This run uses the IHP SG13G2 PDK with a modified .lib file. The gates' delay, capacitance and power values were changed, so the results differ from those of the original IHP SG13G2. The other PDK files (.lef, .gds, wire RC) are unchanged.

==> src/rtl/ps2_host_tx_pkg.sv <==
// ps2_host_tx_pkg: shared definitions for the PS/2 host-to-device transmitter
// and the scan-code receiver.
//   state_t      transmitter FSM encodings
//   err_code_t   completion status reported on err_code
//   DEF_*        default timing in 100 MHz clock cycles
//   CMD_*/RSP_*  keyboard command bytes and the device ACK byte
package ps2_host_tx_pkg;

   typedef enum logic [2:0] {
      ST_IDLE      = 3'd0,
      ST_INHIBIT   = 3'd1,
      ST_REQ       = 3'd2,
      ST_BITS      = 3'd3,
      ST_ACK       = 3'd4,
      ST_WAIT_IDLE = 3'd5,
      ST_DONE      = 3'd6
   } state_t;

   typedef enum logic [1:0] {
      ERR_OK      = 2'b00,
      ERR_CLK_TO  = 2'b01,
      ERR_NACK    = 2'b10,
      ERR_IDLE_TO = 2'b11
   } err_code_t;

   localparam int CNT_W                = 18;
   localparam int DEF_INHIBIT_CYCLES   = 12000;   // 120 us
   localparam int DEF_SETUP_CYCLES     = 500;     // 5 us
   localparam int DEF_TIMEOUT_CYCLES   = 200000;  // 2 ms

   localparam logic [7:0] CMD_SET_LED = 8'hED;
   localparam logic [7:0] CMD_ENABLE  = 8'hF4;
   localparam logic [7:0] CMD_RESET   = 8'hFF;
   localparam logic [7:0] RSP_ACK     = 8'hFA;

   // PS/2 uses odd parity: data bits plus parity hold an odd number of ones.
   function automatic logic odd_parity(input logic [7:0] d);
      return ~^d;
   endfunction

endpackage

==> src/rtl/ps2_host_tx_if.sv <==
// ps2_host_tx_if: command handshake between a caller and ps2_host_tx.
//   tx_valid/tx_data  caller -> transmitter, byte accepted when tx_ready is high
//   tx_ready/busy     transmitter idle / transfer in progress
//   tx_done/tx_err    one-cycle completion pulse and failure flag
//   err_code          completion status, held until the next accept
interface ps2_host_tx_if;
   import ps2_host_tx_pkg::*;

   logic       tx_valid;
   logic [7:0] tx_data;
   logic       tx_ready;
   logic       busy;
   logic       tx_done;
   logic       tx_err;
   err_code_t  err_code;

   modport master (output tx_valid, tx_data,
                   input  tx_ready, busy, tx_done, tx_err, err_code);
   modport slave  (input  tx_valid, tx_data,
                   output tx_ready, busy, tx_done, tx_err, err_code);
endinterface

==> src/rtl/ps2_line_sync.sv <==
// ps2_line_sync: 2-flop synchronizer plus registered falling-edge strobe for
// one open-collector PS/2 line. Shared by the transmitter and the receiver.
//   clk, rst  system clock, synchronous active-high reset
//   pin       raw asynchronous line value
//   lvl       synchronized level
//   fall      one-cycle strobe, 3 cycles after the pin falls
module ps2_line_sync (
   input  logic clk,
   input  logic rst,
   input  logic pin,
   output logic lvl,
   output logic fall
);
   logic [2:0] sh;

   // Flops reset to 1 (idle bus level) so reset never produces a fall.
   always_ff @(posedge clk) begin
      if (rst) begin
         sh   <= 3'b111;
         fall <= 1'b0;
      end else begin
         sh   <= {sh[1:0], pin};
         fall <= sh[2] & ~sh[1];
      end
   end

   assign lvl = sh[1];
endmodule

==> src/rtl/ps2_host_tx.sv <==
// ps2_host_tx: PS/2 host-to-device transmitter. Runs the request-to-send
// handshake, shifts out {stop, parity, data} on device clock falls, checks
// the device ACK and waits for the bus to return idle.
//   clk, rst                  system clock, synchronous active-high reset
//   tx                        command handshake (slave side)
//   ps2_clk_in, ps2_data_in   raw line values
//   ps2_clk_oe, ps2_data_oe   1 = pull the line low, 0 = release
module ps2_host_tx
   import ps2_host_tx_pkg::*;
#(
   parameter int INHIBIT_CYCLES = DEF_INHIBIT_CYCLES,
   parameter int SETUP_CYCLES   = DEF_SETUP_CYCLES,
   parameter int TIMEOUT_CYCLES = DEF_TIMEOUT_CYCLES
) (
   input  logic             clk,
   input  logic             rst,
   ps2_host_tx_if.slave     tx,
   input  logic             ps2_clk_in,
   input  logic             ps2_data_in,
   output logic             ps2_clk_oe,
   output logic             ps2_data_oe
);
   localparam logic [CNT_W-1:0] INH_LAST   = CNT_W'(INHIBIT_CYCLES - 1);
   localparam logic [CNT_W-1:0] SETUP_LAST = CNT_W'(SETUP_CYCLES - 1);
   localparam logic [CNT_W-1:0] TO_LAST    = CNT_W'(TIMEOUT_CYCLES - 1);

   logic clk_lvl, clk_fall, data_lvl, data_fall_unused;

   ps2_line_sync u_clk_sync (
      .clk(clk), .rst(rst), .pin(ps2_clk_in), .lvl(clk_lvl), .fall(clk_fall)
   );
   ps2_line_sync u_data_sync (
      .clk(clk), .rst(rst), .pin(ps2_data_in), .lvl(data_lvl), .fall(data_fall_unused)
   );

   state_t           state, state_nx;
   logic [CNT_W-1:0] cnt, cnt_nx;      // inhibit/setup length and fall timeout
   logic [3:0]       bit_cnt, bit_cnt_nx;
   logic [9:0]       frame, frame_nx;  // {stop, parity, data}
   logic             data_q, data_q_nx;
   err_code_t        err_q, err_nx;

   always_ff @(posedge clk) begin
      if (rst) begin
         state   <= ST_IDLE;
         cnt     <= '0;
         bit_cnt <= '0;
         frame   <= '0;
         data_q  <= 1'b0;
         err_q   <= ERR_OK;
      end else begin
         state   <= state_nx;
         cnt     <= cnt_nx;
         bit_cnt <= bit_cnt_nx;
         frame   <= frame_nx;
         data_q  <= data_q_nx;
         err_q   <= err_nx;
      end
   end

   always_comb begin
      state_nx   = state;
      cnt_nx     = cnt;
      bit_cnt_nx = bit_cnt;
      frame_nx   = frame;
      data_q_nx  = data_q;
      err_nx     = err_q;
      unique case (state)
         ST_IDLE: begin
            if (tx.tx_valid) begin
               state_nx   = ST_INHIBIT;
               cnt_nx     = '0;
               bit_cnt_nx = '0;
               frame_nx   = {1'b1, odd_parity(tx.tx_data), tx.tx_data};
               err_nx     = ERR_OK;
            end
         end
         ST_INHIBIT: begin
            if (cnt == INH_LAST) begin
               state_nx = ST_REQ;
               cnt_nx   = '0;
            end else cnt_nx = cnt + 1'b1;
         end
         ST_REQ: begin
            // Leaving REQ releases the clock with data still low: start bit.
            if (cnt == SETUP_LAST) begin
               state_nx   = ST_BITS;
               cnt_nx     = '0;
               bit_cnt_nx = '0;
               data_q_nx  = 1'b1;
            end else cnt_nx = cnt + 1'b1;
         end
         ST_BITS: begin
            // Fall n (1..10) presents frame[n-1]; a fall beats a timeout.
            if (clk_fall) begin
               cnt_nx     = '0;
               data_q_nx  = ~frame[bit_cnt];
               bit_cnt_nx = bit_cnt + 1'b1;
               if (bit_cnt == 4'd9) state_nx = ST_ACK;
            end else if (cnt == TO_LAST) begin
               state_nx  = ST_DONE;
               data_q_nx = 1'b0;
               err_nx    = ERR_CLK_TO;
            end else cnt_nx = cnt + 1'b1;
         end
         ST_ACK: begin
            if (clk_fall) begin
               state_nx = ST_WAIT_IDLE;
               cnt_nx   = '0;
               err_nx   = data_lvl ? ERR_NACK : ERR_OK;
            end else if (cnt == TO_LAST) begin
               state_nx = ST_DONE;
               err_nx   = ERR_CLK_TO;
            end else cnt_nx = cnt + 1'b1;
         end
         ST_WAIT_IDLE: begin
            if (clk_lvl && data_lvl) state_nx = ST_DONE;
            else if (cnt == TO_LAST) begin
               state_nx = ST_DONE;
               err_nx   = ERR_IDLE_TO;
            end else cnt_nx = cnt + 1'b1;
         end
         ST_DONE: state_nx = ST_IDLE;
         default: state_nx = ST_IDLE;
      endcase
   end

   // Line drives decode from the state so an error exit releases the bus
   // as soon as the FSM leaves BITS/ACK.
   assign ps2_clk_oe  = (state == ST_INHIBIT) || (state == ST_REQ);
   assign ps2_data_oe = (state == ST_REQ) || ((state == ST_BITS) && data_q);

   assign tx.tx_ready = (state == ST_IDLE);
   assign tx.busy     = (state != ST_IDLE);
   assign tx.tx_done  = (state == ST_DONE);
   assign tx.tx_err   = (state == ST_DONE) && (err_q != ERR_OK);
   assign tx.err_code = err_q;
endmodule

==> src/flat_wrapper.sv <==
// flat-port wrapper written by rule: the top's interface ports become plain ports
module ps2_host_tx_flat import ps2_host_tx_pkg::*;
#(
   parameter int INHIBIT_CYCLES = DEF_INHIBIT_CYCLES,
   parameter int SETUP_CYCLES   = DEF_SETUP_CYCLES,
   parameter int TIMEOUT_CYCLES = DEF_TIMEOUT_CYCLES
)
  (clk, rst, ps2_clk_in, ps2_data_in, ps2_clk_oe, ps2_data_oe, tx_tx_valid, tx_tx_data, tx_tx_ready, tx_busy, tx_tx_done, tx_tx_err, tx_err_code);
  ps2_host_tx_if tx_i ();
  input  logic clk;
  input  logic rst;
  input  logic ps2_clk_in;
  input  logic ps2_data_in;
  output logic ps2_clk_oe;
  output logic ps2_data_oe;
  input wire logic [$bits(tx_i.tx_valid)-1:0] tx_tx_valid;
  input wire logic [$bits(tx_i.tx_data)-1:0] tx_tx_data;
  output wire logic [$bits(tx_i.tx_ready)-1:0] tx_tx_ready;
  output wire logic [$bits(tx_i.busy)-1:0] tx_busy;
  output wire logic [$bits(tx_i.tx_done)-1:0] tx_tx_done;
  output wire logic [$bits(tx_i.tx_err)-1:0] tx_tx_err;
  output wire logic [$bits(tx_i.err_code)-1:0] tx_err_code;
  assign tx_i.tx_valid = tx_tx_valid;
  assign tx_i.tx_data = tx_tx_data;
  assign tx_tx_ready = tx_i.tx_ready;
  assign tx_busy = tx_i.busy;
  assign tx_tx_done = tx_i.tx_done;
  assign tx_tx_err = tx_i.tx_err;
  assign tx_err_code = tx_i.err_code;
  ps2_host_tx #(.INHIBIT_CYCLES(INHIBIT_CYCLES), .SETUP_CYCLES(SETUP_CYCLES), .TIMEOUT_CYCLES(TIMEOUT_CYCLES)) u_core (.clk(clk), .rst(rst), .tx(tx_i), .ps2_clk_in(ps2_clk_in), .ps2_data_in(ps2_data_in), .ps2_clk_oe(ps2_clk_oe), .ps2_data_oe(ps2_data_oe));
endmodule
==> config.mk <==
export PLATFORM = ihp-sg13g2
export DESIGN_NAME = ps2_host_tx_flat
export DESIGN_NICKNAME = d
export VERILOG_FILES = /design/src/rtl/ps2_host_tx_pkg.sv /design/src/rtl/ps2_host_tx_if.sv /design/src/rtl/ps2_line_sync.sv /design/src/rtl/ps2_host_tx.sv /design/src/flat_wrapper.sv
export SDC_FILE = /design/constraint.sdc
export NUM_CORES = 1
export LEC_CHECK = 0
export ABC_AREA = 1
export ABC_CLOCK_PERIOD_IN_PS = 4000
export BUFFER_PORTS_ARGS = -buffer_cell sg13g2_buf_4
export CORE_UTILIZATION = 60
export CTS_BUF_LIST = sg13g2_buf_4 sg13g2_buf_8
export CTS_CLUSTER_DIAMETER = 150
export CTS_CLUSTER_SIZE = 6
export DETAILED_ROUTE_END_ITERATION = 7
export LIB_FILES = /design/modified/sg13g2_stdcell_typ_1p20V_25C.lib
export PLACE_DENSITY = 0.89
export SLEW_MARGIN = 20
export SYNTH_ARGS = -nofsm -noshare
export SYNTH_HDL_FRONTEND = slang
export SYNTH_HIERARCHICAL = 1
export SYNTH_SLANG_ARGS = --single-unit
==> constraint.sdc <==
create_clock -name clk -period 4 [get_ports clk]
set_input_delay 0.6 -clock clk [delete_from_list [all_inputs] [get_ports clk]]
set_output_delay 0.6 -clock clk [all_outputs]
set_load 0.05 [all_outputs]
==> ihp-sg13g2_excerpts/config.mk <==
# Excerpt of ihp-sg13g2/config.mk
# A value set with ?= is a default, which the design's own settings replace.
export DONT_USE_CELLS += \
sg13g2_lgcp_1 \
sg13g2_sighold \
sg13g2_slgcp_1 \
sg13g2_dfrbp_2
export CORE_MARGIN ?= 17.5
export PLACE_DENSITY ?= 0.65
export MIN_ROUTING_LAYER    ?= Metal2
export MAX_ROUTING_LAYER    ?= Metal5
==> ihp-sg13g2_excerpts/tech.lef <==
# Excerpt of ihp-sg13g2/lef/sg13g2_tech.lef
LAYER Metal2
  TYPE ROUTING ;
  DIRECTION VERTICAL ;
  PITCH 0.48 ;
  WIDTH 0.20 ;
END Metal2
LAYER Metal3
  TYPE ROUTING ;
  DIRECTION HORIZONTAL ;
  PITCH 0.42 ;
  WIDTH 0.20 ;
END Metal3
LAYER Metal4
  TYPE ROUTING ;
  DIRECTION VERTICAL ;
  PITCH 0.48 ;
  WIDTH 0.20 ;
END Metal4
LAYER Metal5
  TYPE ROUTING ;
  DIRECTION HORIZONTAL ;
  PITCH 0.42 ;
  WIDTH 0.20 ;
END Metal5
# Excerpt of ihp-sg13g2/lef/sg13g2_stdcell.lef
SITE CoreSite
  CLASS CORE ;
  SIZE 0.48 BY 3.78 ;
END CoreSite
==> ihp-sg13g2_excerpts/setRC.tcl <==
# Excerpt of ihp-sg13g2/setRC.tcl
# Resistance in kohm and capacitance in pF, per um of wire. Final timing uses extracted values instead.
set_layer_rc -layer Metal2 -resistance 2.53519E-03 -capacitance 1.69121E-04
set_layer_rc -layer Metal3 -resistance 1.54329E-03 -capacitance 1.82832E-04
set_layer_rc -layer Metal4 -resistance 6.31424E-04 -capacitance 1.66454E-04
set_layer_rc -layer Metal5 -resistance 6.84051E-04 -capacitance 8.57431E-05
set_wire_rc -signal -resistance 2.07259E-03 -capacitance 1.73072E-04
set_wire_rc -clock -resistance 2.48603E-03 -capacitance 1.44812E-04
==> ihp-sg13g2_excerpts/modified/cells.lib <==
/* modified .lib: these are not the original PDK's values */
/* An excerpt, not the whole library; the values are the modified ones that the flow read. It holds,
   for a selection of cell families, the type with the most total area after synthesis. It also
   covers part of the worst setup path after synthesis. Some of that path's arcs have their delay
   table, with only the index points near the path's slews and loads. The other tables are samples,
   cut to their first index points. Everything else is left out. */
/* /design/modified/sg13g2_stdcell_typ_1p20V_25C.lib (modified) */
library (sg13g2_stdcell_typ_1p20V_25C) {
  delay_model : table_lookup;
  capacitive_load_unit (1,pf);
  leakage_power_unit : "1pW";
  time_unit : "1ns";
  voltage_unit : "1V";
  input_threshold_pct_fall : 50;
  input_threshold_pct_rise : 50;
  nom_voltage : 1.2;
  output_threshold_pct_fall : 50;
  output_threshold_pct_rise : 50;
  slew_lower_threshold_pct_fall : 20;
  slew_lower_threshold_pct_rise : 20;
  slew_upper_threshold_pct_fall : 80;
  slew_upper_threshold_pct_rise : 80;
  power_lut_template (POWER_7x7ds1) {
    variable_1 : input_transition_time;
    variable_2 : total_output_net_capacitance;
  }
  lu_table_template (TIMING_DELAY_7x7ds1) {
    variable_1 : input_net_transition;
    variable_2 : total_output_net_capacitance;
  }
  power_lut_template (passive_POWER_7x1ds1) {
    variable_1 : input_transition_time;
  }
  cell (sg13g2_a21oi_1) {
    area : 9.072;
    cell_leakage_power : 65.2519;
    pin (Y) {
      direction : "output";
      function : "!((A1*A2)+B1)";
      timing () {
        related_pin : "A1";
        timing_sense : negative_unate;
        timing_type : combinational;
        cell_rise (TIMING_DELAY_7x7ds1) {
          index_1 ("0.0186, 0.0966");
          index_2 ("0.001, 0.0234");
          values ( \
            "0.0525394, 0.200147", \
            "0.0813655, 0.236501" \
          );
        }
      }
      internal_power () {
        related_pin : "B1";
        rise_power (POWER_7x7ds1) {
          index_1 ("0.0186, 0.0966, 0.174");
          index_2 ("0.001, 0.0234");
          values ( \
            "0.00244731, 0.00293559", \
            "0.00238244, 0.00266401", \
            "0.00255049, 0.00258047" \
          );
        }
      }
    }
    pin (A1) {
      direction : "input";
      capacitance : 0.00434004;
      rise_capacitance : 0.00429972;
      fall_capacitance : 0.00438036;
    }
    pin (A2) {
      direction : "input";
      capacitance : 0.00439127;
      rise_capacitance : 0.00445798;
      fall_capacitance : 0.00432455;
    }
    pin (B1) {
      direction : "input";
      capacitance : 0.00414474;
      rise_capacitance : 0.00424627;
      fall_capacitance : 0.00404322;
    }
  }
  cell (sg13g2_and2_1) {
    area : 9.072;
    cell_leakage_power : 78.4377;
    pin (X) {
      direction : "output";
      function : "(A*B)";
      timing () {
        related_pin : "A";
        timing_sense : positive_unate;
        timing_type : combinational;
        cell_rise (TIMING_DELAY_7x7ds1) {
          index_1 ("0.0186, 0.0966, 0.174");
          index_2 ("0.001, 0.0234");
          values ( \
            "0.0895016, 0.182361", \
            "0.132958, 0.227131", \
            "0.161475, 0.256763" \
          );
        }
      }
    }
    pin (A) {
      direction : "input";
      capacitance : 0.00310192;
      rise_capacitance : 0.00310413;
      fall_capacitance : 0.0030997;
    }
    pin (B) {
      direction : "input";
      capacitance : 0.00309407;
      rise_capacitance : 0.00315919;
      fall_capacitance : 0.00302894;
    }
  }
  cell (sg13g2_buf_1) {
    area : 7.2576;
    cell_leakage_power : 48.5395;
    pin (X) {
      direction : "output";
      function : "A";
      timing () {
        related_pin : "A";
        timing_sense : positive_unate;
        timing_type : combinational;
        cell_rise (TIMING_DELAY_7x7ds1) {
          index_1 ("0.0186, 0.0966");
          index_2 ("0.001, 0.0234, 0.039");
          values ( \
            "0.0631201, 0.14645, 0.201792", \
            "0.105377, 0.18952, 0.244951" \
          );
        }
      }
    }
    pin (A) {
      direction : "input";
      capacitance : 0.00230866;
      rise_capacitance : 0.00233858;
      fall_capacitance : 0.00227873;
    }
  }
  cell (sg13g2_dfrbpq_1) {
    area : 48.9888;
    cell_leakage_power : 260.363;
    pin (Q) {
      direction : "output";
      function : "IQ";
      timing () {
        related_pin : "CLK";
        timing_sense : non_unate;
        timing_type : rising_edge;
        cell_rise (TIMING_DELAY_7x7ds1) {
          index_1 ("0.0186, 0.0966");
          index_2 ("0.001, 0.0234");
          values ( \
            "0.14537, 0.206047", \
            "0.180311, 0.241523" \
          );
        }
      }
    }
    pin (CLK) {
      direction : "input";
      capacitance : 0.00285277;
      rise_capacitance : 0.00305843;
      fall_capacitance : 0.00261283;
      internal_power () {
        rise_power (passive_POWER_7x1ds1) {
          index_1 ("0.0186, 0.0966");
          values ( \
            "0.00894791, 0.00863501" \
          );
        }
      }
    }
    pin (D) {
      direction : "input";
      capacitance : 0.00146221;
      rise_capacitance : 0.00145182;
      fall_capacitance : 0.00147261;
    }
    pin (RESET_B) {
      direction : "input";
      capacitance : 0.00523926;
      rise_capacitance : 0.00524949;
      fall_capacitance : 0.00523073;
    }
    ff (IQ,IQN) {
      clear : "RESET_B'";
      clocked_on : "CLK";
      next_state : "D";
    }
  }
  cell (sg13g2_inv_1) {
    area : 5.4432;
    cell_leakage_power : 39.692;
    pin (Y) {
      direction : "output";
      function : "!(A)";
      timing () {
        related_pin : "A";
        timing_sense : negative_unate;
        timing_type : combinational;
        cell_rise (TIMING_DELAY_7x7ds1) {
          index_1 ("0.0186, 0.0966, 0.174");
          index_2 ("0.001, 0.0234, 0.039");
          values ( \
            "0.0316696, 0.130741, 0.197331", \
            "0.0613434, 0.196164, 0.265407", \
            "0.0761673, 0.247986, 0.325305" \
          );
        }
      }
    }
    pin (A) {
      direction : "input";
      capacitance : 0.00266673;
      rise_capacitance : 0.00271486;
      fall_capacitance : 0.00261861;
    }
  }
  cell (sg13g2_nand2_1) {
    area : 7.2576;
    cell_leakage_power : 35.7481;
    pin (Y) {
      direction : "output";
      function : "!(A*B)";
    }
    pin (A) {
      direction : "input";
      capacitance : 0.00378057;
      rise_capacitance : 0.00383521;
      fall_capacitance : 0.00372593;
    }
    pin (B) {
      direction : "input";
      capacitance : 0.00390134;
      rise_capacitance : 0.0040558;
      fall_capacitance : 0.00374686;
    }
  }
  cell (sg13g2_nand3_1) {
    area : 9.072;
    pin (Y) {
      direction : "output";
      function : "!(A*B*C)";
      timing () {
        related_pin : "A";
        timing_sense : negative_unate;
        timing_type : combinational;
        cell_fall (TIMING_DELAY_7x7ds1) {
          index_1 ("0.174, 0.3294");
          index_2 ("0.001, 0.0234, 0.039");
          values ( \
            "0.108754, 0.320458, 0.441673", \
            "0.137345, 0.395233, 0.528477" \
          );
        }
      }
    }
    pin (A) {
      direction : "input";
      capacitance : 0.0037725;
      rise_capacitance : 0.00381962;
      fall_capacitance : 0.00372538;
    }
    pin (B) {
      direction : "input";
      capacitance : 0.00394243;
      rise_capacitance : 0.00408053;
      fall_capacitance : 0.00380433;
    }
    pin (C) {
      direction : "input";
      capacitance : 0.00390271;
      rise_capacitance : 0.00406133;
      fall_capacitance : 0.0037441;
    }
  }
  cell (sg13g2_nor2_1) {
    area : 7.2576;
    cell_leakage_power : 38.1448;
    pin (Y) {
      direction : "output";
      function : "!(A+B)";
      timing () {
        related_pin : "A";
        timing_sense : negative_unate;
        timing_type : combinational;
        cell_fall (TIMING_DELAY_7x7ds1) {
          index_1 ("0.0186, 0.0966");
          index_2 ("0.001, 0.0234");
          values ( \
            "0.0281646, 0.0858586", \
            "0.0576091, 0.138037" \
          );
        }
      }
      timing () {
        related_pin : "B";
        timing_sense : negative_unate;
        timing_type : combinational;
        cell_fall (TIMING_DELAY_7x7ds1) {
          index_1 ("0.0186, 0.0966, 0.174");
          index_2 ("0.001, 0.0234");
          values ( \
            "0.0245713, 0.0825895", \
            "0.0483801, 0.134155", \
            "0.0610888, 0.172656" \
          );
        }
      }
      internal_power () {
        related_pin : "B";
        rise_power (POWER_7x7ds1) {
          index_1 ("0.0186, 0.0966");
          index_2 ("0.001, 0.0234, 0.039");
          values ( \
            "0.00197527, 0.00234472, 0.00234694", \
            "0.0019015, 0.00212074, 0.00215215" \
          );
        }
      }
    }
    pin (A) {
      direction : "input";
      capacitance : 0.00389207;
      rise_capacitance : 0.00385559;
      fall_capacitance : 0.00392855;
    }
    pin (B) {
      direction : "input";
      capacitance : 0.0037364;
      rise_capacitance : 0.00383075;
      fall_capacitance : 0.00364204;
    }
  }
  cell (sg13g2_nor3_1) {
    area : 9.072;
    pin (Y) {
      direction : "output";
      function : "!(A+B+C)";
      timing () {
        related_pin : "C";
        timing_sense : negative_unate;
        timing_type : combinational;
        cell_rise (TIMING_DELAY_7x7ds1) {
          index_1 ("0.0186, 0.0966");
          index_2 ("0.001, 0.0234");
          values ( \
            "0.0615664, 0.286611", \
            "0.0895194, 0.319558" \
          );
        }
      }
    }
    pin (A) {
      direction : "input";
      capacitance : 0.00385405;
      rise_capacitance : 0.00380177;
      fall_capacitance : 0.00390633;
    }
    pin (B) {
      direction : "input";
      capacitance : 0.00386849;
      rise_capacitance : 0.00385619;
      fall_capacitance : 0.00388081;
    }
    pin (C) {
      direction : "input";
      capacitance : 0.00371041;
      rise_capacitance : 0.00380951;
      fall_capacitance : 0.00361132;
    }
  }
  cell (sg13g2_nor3_2) {
    area : 16.3296;
    pin (Y) {
      direction : "output";
      function : "!(A+B+C)";
      timing () {
        related_pin : "B";
        timing_sense : negative_unate;
        timing_type : combinational;
        cell_rise (TIMING_DELAY_7x7ds1) {
          index_1 ("0.0186, 0.0966");
          index_2 ("0.001, 0.0468");
          values ( \
            "0.0724612, 0.301722", \
            "0.0999528, 0.334307" \
          );
        }
      }
    }
    pin (A) {
      direction : "input";
      capacitance : 0.0073724;
      rise_capacitance : 0.0072882;
      fall_capacitance : 0.0074566;
    }
    pin (B) {
      direction : "input";
      capacitance : 0.0073623;
      rise_capacitance : 0.00736019;
      fall_capacitance : 0.0073644;
    }
    pin (C) {
      direction : "input";
      capacitance : 0.00713197;
      rise_capacitance : 0.00735123;
      fall_capacitance : 0.00691269;
    }
  }
  cell (sg13g2_o21ai_1) {
    area : 9.072;
    cell_leakage_power : 89.9144;
    pin (Y) {
      direction : "output";
      function : "!((A1+A2)*B1)";
      timing () {
        related_pin : "A1";
        timing_sense : negative_unate;
        timing_type : combinational;
        cell_rise (TIMING_DELAY_7x7ds1) {
          index_1 ("0.0186, 0.0966, 0.174");
          index_2 ("0.001, 0.0234");
          values ( \
            "0.100262, 0.33544", \
            "0.143022, 0.384048", \
            "0.170826, 0.425647" \
          );
        }
      }
    }
    pin (A1) {
      direction : "input";
      capacitance : 0.00316926;
      rise_capacitance : 0.00325633;
      fall_capacitance : 0.00308218;
    }
    pin (A2) {
      direction : "input";
      capacitance : 0.00314016;
      rise_capacitance : 0.00331589;
      fall_capacitance : 0.00296444;
    }
    pin (B1) {
      direction : "input";
      capacitance : 0.00301705;
      rise_capacitance : 0.00310164;
      fall_capacitance : 0.00293246;
    }
  }
  cell (sg13g2_tiehi) {
    area : 7.2576;
    cell_leakage_power : 26.1297;
    pin (L_HI) {
      direction : "output";
      function : "1";
    }
  }
  cell (sg13g2_xnor2_1) {
    area : 14.5152;
    cell_leakage_power : 142.18;
    pin (Y) {
      direction : "output";
      function : "!(A^B)";
      timing () {
        related_pin : "A";
        timing_sense : non_unate;
        timing_type : combinational;
        cell_rise (TIMING_DELAY_7x7ds1) {
          index_1 ("0.0186, 0.0966, 0.174");
          index_2 ("0.001, 0.0234, 0.039");
          values ( \
            "0.0522203, 0.178958, 0.265293", \
            "0.0786603, 0.20984, 0.296524", \
            "0.0950853, 0.236512, 0.323945" \
          );
        }
      }
    }
    pin (A) {
      direction : "input";
      capacitance : 0.00550935;
      rise_capacitance : 0.00554188;
      fall_capacitance : 0.00547683;
    }
    pin (B) {
      direction : "input";
      capacitance : 0.00498654;
      rise_capacitance : 0.00500742;
      fall_capacitance : 0.00496567;
    }
  }
}
Results with the modified .lib:
## Yosys cells after proc, flatten, opt, wreduce, memory -nomap -nowiden

Cells that the tools add are included.

- Flip-flop bits (word level): 44
- Input port bits: 13
- Output and inout bits: 8
- Logic and storage cells: 88

- $add $sub $neg: 2
- Magnitude comparators: 1
- Eq/ne operators: 19
- Mux-type cells: 34
- Bitwise logic cells: 3
- Reductions and logical operators: 20

Operators by type and width:

| operator | number |
|---|---|
| 18-bit two-way mux | 6 |
| 18-bit case mux with 5 select lines | 1 |
| 3-bit two-way mux | 8 |
| 18-bit by 1-bit adder with 18-bit output (second input constant) | 1 |
| 18-bit by 14-bit == test with 1-bit output (second input constant) | 1 |
| 18-bit == test (second input constant) | 1 |
| 18-bit by 9-bit == test with 1-bit output (second input constant) | 1 |
| 3-bit case mux with 6 select lines | 1 |
| 2-bit two-way mux | 7 |
| 4-bit two-way mux | 3 |
| 4-bit case mux with 3 select lines | 1 |
| 3-bit == test (second input constant) | 3 |
| 2-bit inequality test (second input constant) | 4 |
| 2-bit case mux with 4 select lines | 1 |
| 4-bit AND reduction | 2 |
| 8-bit XNOR reduction | 1 |
| 3-bit by 2-bit == test with 1-bit output (second input constant) | 2 |
| 2-bit by 1-bit inequality test with 1-bit output (second input constant) | 3 |
| 3-bit by 2-bit inequality test with 1-bit output (second input constant) | 2 |
| 3-bit AND reduction | 2 |
| 3-bit nonzero test | 2 |
| 4-bit by 5-bit < comparator with 1-bit output (second input constant) | 1 |
| 5-bit AND reduction | 1 |
| 5-bit nonzero test | 1 |
| 15 further kinds | 23 |

## Longest topological paths before layout

- Depth in word-level cells: 5
- Mapped depth: 11

## Cells and area by module

The synthesis kept the hierarchy.

By module, submodules not included:

| module | times used | cells an instance | area an instance (um^2) | seq. area each (um^2) |
|---|---|---|---|---|
| ps2_host_tx | 1 | 328 | 4,316.3 | 1,861.6 |
| ps2_line_sync | 2 | 13 | 277.6 | 196.0 |

## Worst setup path before layout

OpenSTA, ideal clock, no wires.

- Path kind: input to register
- From: in tx_tx_valid
- To: reg u_core.cnt[15]
- Library setup time: 0.123 ns
- Data arrival time: 1.777 ns
- Data required time: 3.877 ns
- Setup slack: 2.100 ns
- Stages: 8
- Cells stage by stage: nor2_1 nor3_2 nand3_1 nor3_2 nand2_1 inv_1 nor2_1 nor3_1

- Word-level cells in the longest chain between the ends: 2

RTL lines:

| item | RTL line | text |
|---|---|---|
| start: declaration | flat_wrapper.sv:16 | `input wire logic [$bits(tx_i.tx_valid)-1:0] tx_tx_valid;` |
| 2-bit inequality test (no line) | - |  |
| 3-bit AND reduction (no line) | - |  |
| end signal: assignment | ps2_host_tx.sv:53 | `cnt <= cnt_nx;` |
| end: declaration | ps2_host_tx.sv:37 | `logic [CNT_W-1:0] cnt, cnt_nx;` |

Every way passes these cells.
A chain may end at the register's enable or synchronous reset.

## Worst setup path in the final report

- From: reg u_core.cnt[0]
- To: reg u_core.cnt[3]

- Word-level cells in the longest chain between the ends: 4

RTL lines:

| item | RTL line | text |
|---|---|---|
| 18-bit by 1-bit adder with 18-bit output or 18-bit == test (tied branches) | - |  |
| 18-bit two-way mux | ps2_host_tx.sv:100, ps2_host_tx.sv:111, ps2_host_tx.sv:118 |  |
| 18-bit two-way mux (on tied branches) | ps2_host_tx.sv:107, ps2_host_tx.sv:117 |  |
| 18-bit case mux with 5 select lines * | ps2_host_tx.sv:68 | `unique case (state)` |

Mark *: on every way between the ends. The rest lies on a longest branch, timed or not. The select of a mux whose other input is x is not followed.

## Cells and area after synthesis, for the excerpt's cell types

Cells by type:

| cell type | number | area of all instances (um^2) |
|---|---|---|
| dfrbpq_1 | 46 | 2,253.5 |
| nor2_1 | 53 | 384.7 |
| a21oi_1 | 32 | 290.3 |
| inv_1 | 51 | 277.6 |
| nand2_1 | 33 | 239.5 |
| o21ai_1 | 25 | 226.8 |
| nor3_1 | 24 | 217.7 |
| xnor2_1 | 12 | 174.2 |
| nand3_1 | 9 | 81.6 |
| nor3_2 | 5 | 81.6 |
| buf_1 | 4 | 29.0 |
| tiehi | 3 | 21.8 |
| and2_1 | 2 | 18.1 |
| types not in the excerpt (14) | 55 | 575.1 |
| all cells | 354 | 4,871.6 |

## Worst setup path after synthesis, arc by arc

OpenSTA, ideal clock, no wires.

- Path kind: input to register
- Arrival at the input port: 0.6000 ns

Arcs:

| cell type | timing arc | edge in and out | input transition (ns) | output load (pF) | arc delay (ns) |
|---|---|---|---|---|---|
| nor2_1 | A -> Y | rise -> fall | 0.0000 | 0.0103 | 0.0428 |
| nor3_2 | B -> Y | fall -> rise | 0.0763 | 0.0370 | 0.2758 |
| nand3_1 | A -> Y | rise -> fall | 0.2952 | 0.0174 | 0.3128 |
| nor3_2 | C -> Y | fall -> rise | 0.2609 | 0.0153 | 0.1941 |
| nand2_1 | A -> Y | rise -> fall | 0.1811 | 0.0063 | 0.1255 |
| inv_1 | A -> Y | fall -> rise | 0.0954 | 0.0076 | 0.1007 |
| nor2_1 | B -> Y | rise -> fall | 0.0818 | 0.0036 | 0.0532 |
| nor3_1 | C -> Y | fall -> rise | 0.0348 | 0.0014 | 0.0719 |

- Data arrival time: 1.7768 ns
- Data required time: 3.8772 ns
- Setup slack: 2.1004 ns

Results with the modified .lib:
==> flow_summary.yaml <==
die:
  dieArea_sq_um: 15300
  core_area_sq_um: 7680
  row_count: 23
  tapCellCount: 0
  ioPinCount: 21
  die_y_um: 124
  fp.dieW_um: 124
  start_util: 0.616
setup_path:
  max_stage_delay_ns: 0.35
  crit_fanout: 5
  r2r_setup_slack_ns: 1.72
  cp.depth: 10
  path_cells: "nand2_1 > nor3_2 > inv_1 > nor2_1 > nand2_1 > nor2_1 > nor2_1 > a21oi_1 > nor2b_1 > nor2_1"
  path_common_cell: "nor2_1"
  cp_slowest_cell: "nand2_1"
  critPathLaunch: "u_core/cnt[0]"
  cp.required_ns: 4.18
  crit_type: "register to register"
  r2r_end: "u_core/cnt[3]"
  crit_path_end: "u_core/cnt[3]"
  reg2reg_from: "u_core/cnt[0]"
  end_kind: "register"
  path_delay_family: "simple AND/OR/NAND/NOR gates"
  worst-path-buf-inv: 1
  cp.arrival_ns: 2.46
  start_kind: "register"
  r2r_cells: 10
sta:
  setup_violations: 0
  min_period_ns: 2.28
  rsz0062_at_grt: "no"
  maxSlewViolCount: 0
  skew_ns: 0.00787
  max_freq_ghz: 0.439
  timing.final.crit_share: 0.570
  whs_ns: 0.272
  final-hold-violation-count: 0
  relSlewSlack: 0.846
  drv_fanout: 0
  worst-slew-pin-transition_ns: 0.387
  fin_setup_tns_ns: 0
final_layout:
  nFillCells: 379
  final_nets: 436
  multi_input_area_sq_um: 2190
  finalCoreUtilization: 0.714
  drive_above_1_share: 0.111
  seq_area_sq_um: 2160
  diodes: 0
  synthToLayoutAreaGrowth_pct: 15.8
min_path:
  hp-class: "register to register"
  min_path_cells: 2
detailed_routing:
  vias: 2401
  drcViolationCount: 0
  drt_iter0_markers: 149
  drt-total-wl_mm: 8.21
  firstDrtPassIters: 4
  detail_route.vias_per_cell: 5.65
  wl_per_cell_um: 19.3
  ant_nets: 0
run:
  maxCapViolCount: 0
clocking:
  cts_setup_buffers: 0
  ctsHtreeMaxLevel: 3
  cts_resized: 0
  clock_latency_ns: 0.31
  numCtsBuffers: 9
  clk_path_buf_depth: 2
  clkTransAtPathRegs_ns: 0.06
  cts_sinks: 44
  hold_buffers: 0
  cts_tree: "built"
  clockRootBuffer: "buf_4"
run_status:
  status: "finished clean"
power:
  switchingPower_mw: 0.434
  p_comb_frac: 0.360
  p_seq_frac: 0.482
  intPower_mw: 0.777
  swShare: 0.358
  power_mw: 1.21
  peakVddDrop_v: 0.00155
  clkPwrFrac: 0.158
  leakagePower_nw: 76.7
  cellPowerDensity_nw_per_um2: 221
global_route:
  grt_pass1_wl_mm: 13.7
  grt_pass1_vias: 2399
  grt_max_degree: 9
  grt.total_usage: 0.0780
  grt_overflow: 0
  antenna_found_initial: 0
synth:
  postSynthCellCount: 348
  synth-warning-count: 6
  avgSynthCellArea_sq_um: 13.6
  syn-cell-area_sq_um: 4730
placement:
  gp_congestion: 0.474
  dp_hpwl_mm: 6.57
  port_buffers: 20
## sequential cells by signal, summed over array words and instances, names as in the netlist
name and cells:
u_core/u_clk_sync/fall 1, u_core/state 3, u_core/frame 10, u_core/data_q 1, u_core/cnt 18, u_core/u_data_sync/sh 2, u_core/bit_cnt 4, u_core/tx.err_code 2
u_core/u_clk_sync/sh 3
## power by group through the flow
stage	Sequential (mW)	Combinational [mW]	Clock, mW
global placement	0.589	0.418	0
global route	0.589	0.481	0.217
detailed placement	0.592	0.428	0
CTS	0.584	0.430	0.200
finish	0.584	0.437	0.191
floorplan	0.578	0.328	0
## worst register-to-register path: stages (launching register included)
cell and delay, ns:
dfrbpq_1 0.21, nand2_1 0.27, nor3_2 0.25, inv_1 0.18
nor2_1 0.25, nand2_1 0.35, nor2_1 0.24, nor2_1 0.16
a21oi_1 0.12, nor2b_1 0.07, nor2_1 0.06
## per-stage QoR
stage / worst slack (ns) / instance area (sq um) / cells
finish: 1.72 / 5480 / 425
global route: 1.58 / 5480 / 425
CTS: 1.82 / 5480 / 425
detailed placement: 1.84 / 5330 / 412
floorplan: 2.10 / 5030 / 389
global placement: 1.92 / 5330 / 412
## area by class of cell
class	instances	area share
Inverter	55	0.0570
Multi-Input combinational cell	241	0.400
Clock inverter	4	0.00397
Clock buffer	9	0.0238
Tie cell	44	0.0583
Sequential cell	44	0.393
Timing Repair Buffer	28	0.0636
## placed cells by master, fill, tap and decap left out, types with 16 or more instances in the layout
cell type and instances:
o21ai_1 25, dfrbpq_1 44, tiehi 44, a21oi_1 32
nand2_1 33, inv_1 54, nor3_1 24, buf_4 29
nor2_1 53, nor2b_1 16
## layer usage
metal,up-vias,GRT usage,routed length [um]
Metal1,1258,-,-
Metal2,1033,0.195,3990
Metal4,2,0,580
Metal3,108,0.126,3620
Metal5,-,0,14
## how the worst min path moves through the flow
stage	startpoint	to	slack, ns
2_1_floorplan	u_core/u_clk_sync/sh[2]	u_core/u_clk_sync/fall	0.25
3_3_place_gp	u_core/u_clk_sync/sh[2]	u_core/u_clk_sync/fall	0.26
3_5_place_dp	u_core/u_clk_sync/sh[2]	u_core/u_clk_sync/fall	0.27
4_1_cts	u_core/u_clk_sync/sh[2]	u_core/u_clk_sync/fall	0.27
5_1_grt	u_core/u_clk_sync/sh[2]	u_core/u_clk_sync/fall	0.29
6_report	u_core/u_clk_sync/sh[2]	u_core/u_clk_sync/fall	0.27
(Power assumes the default switching activity.)
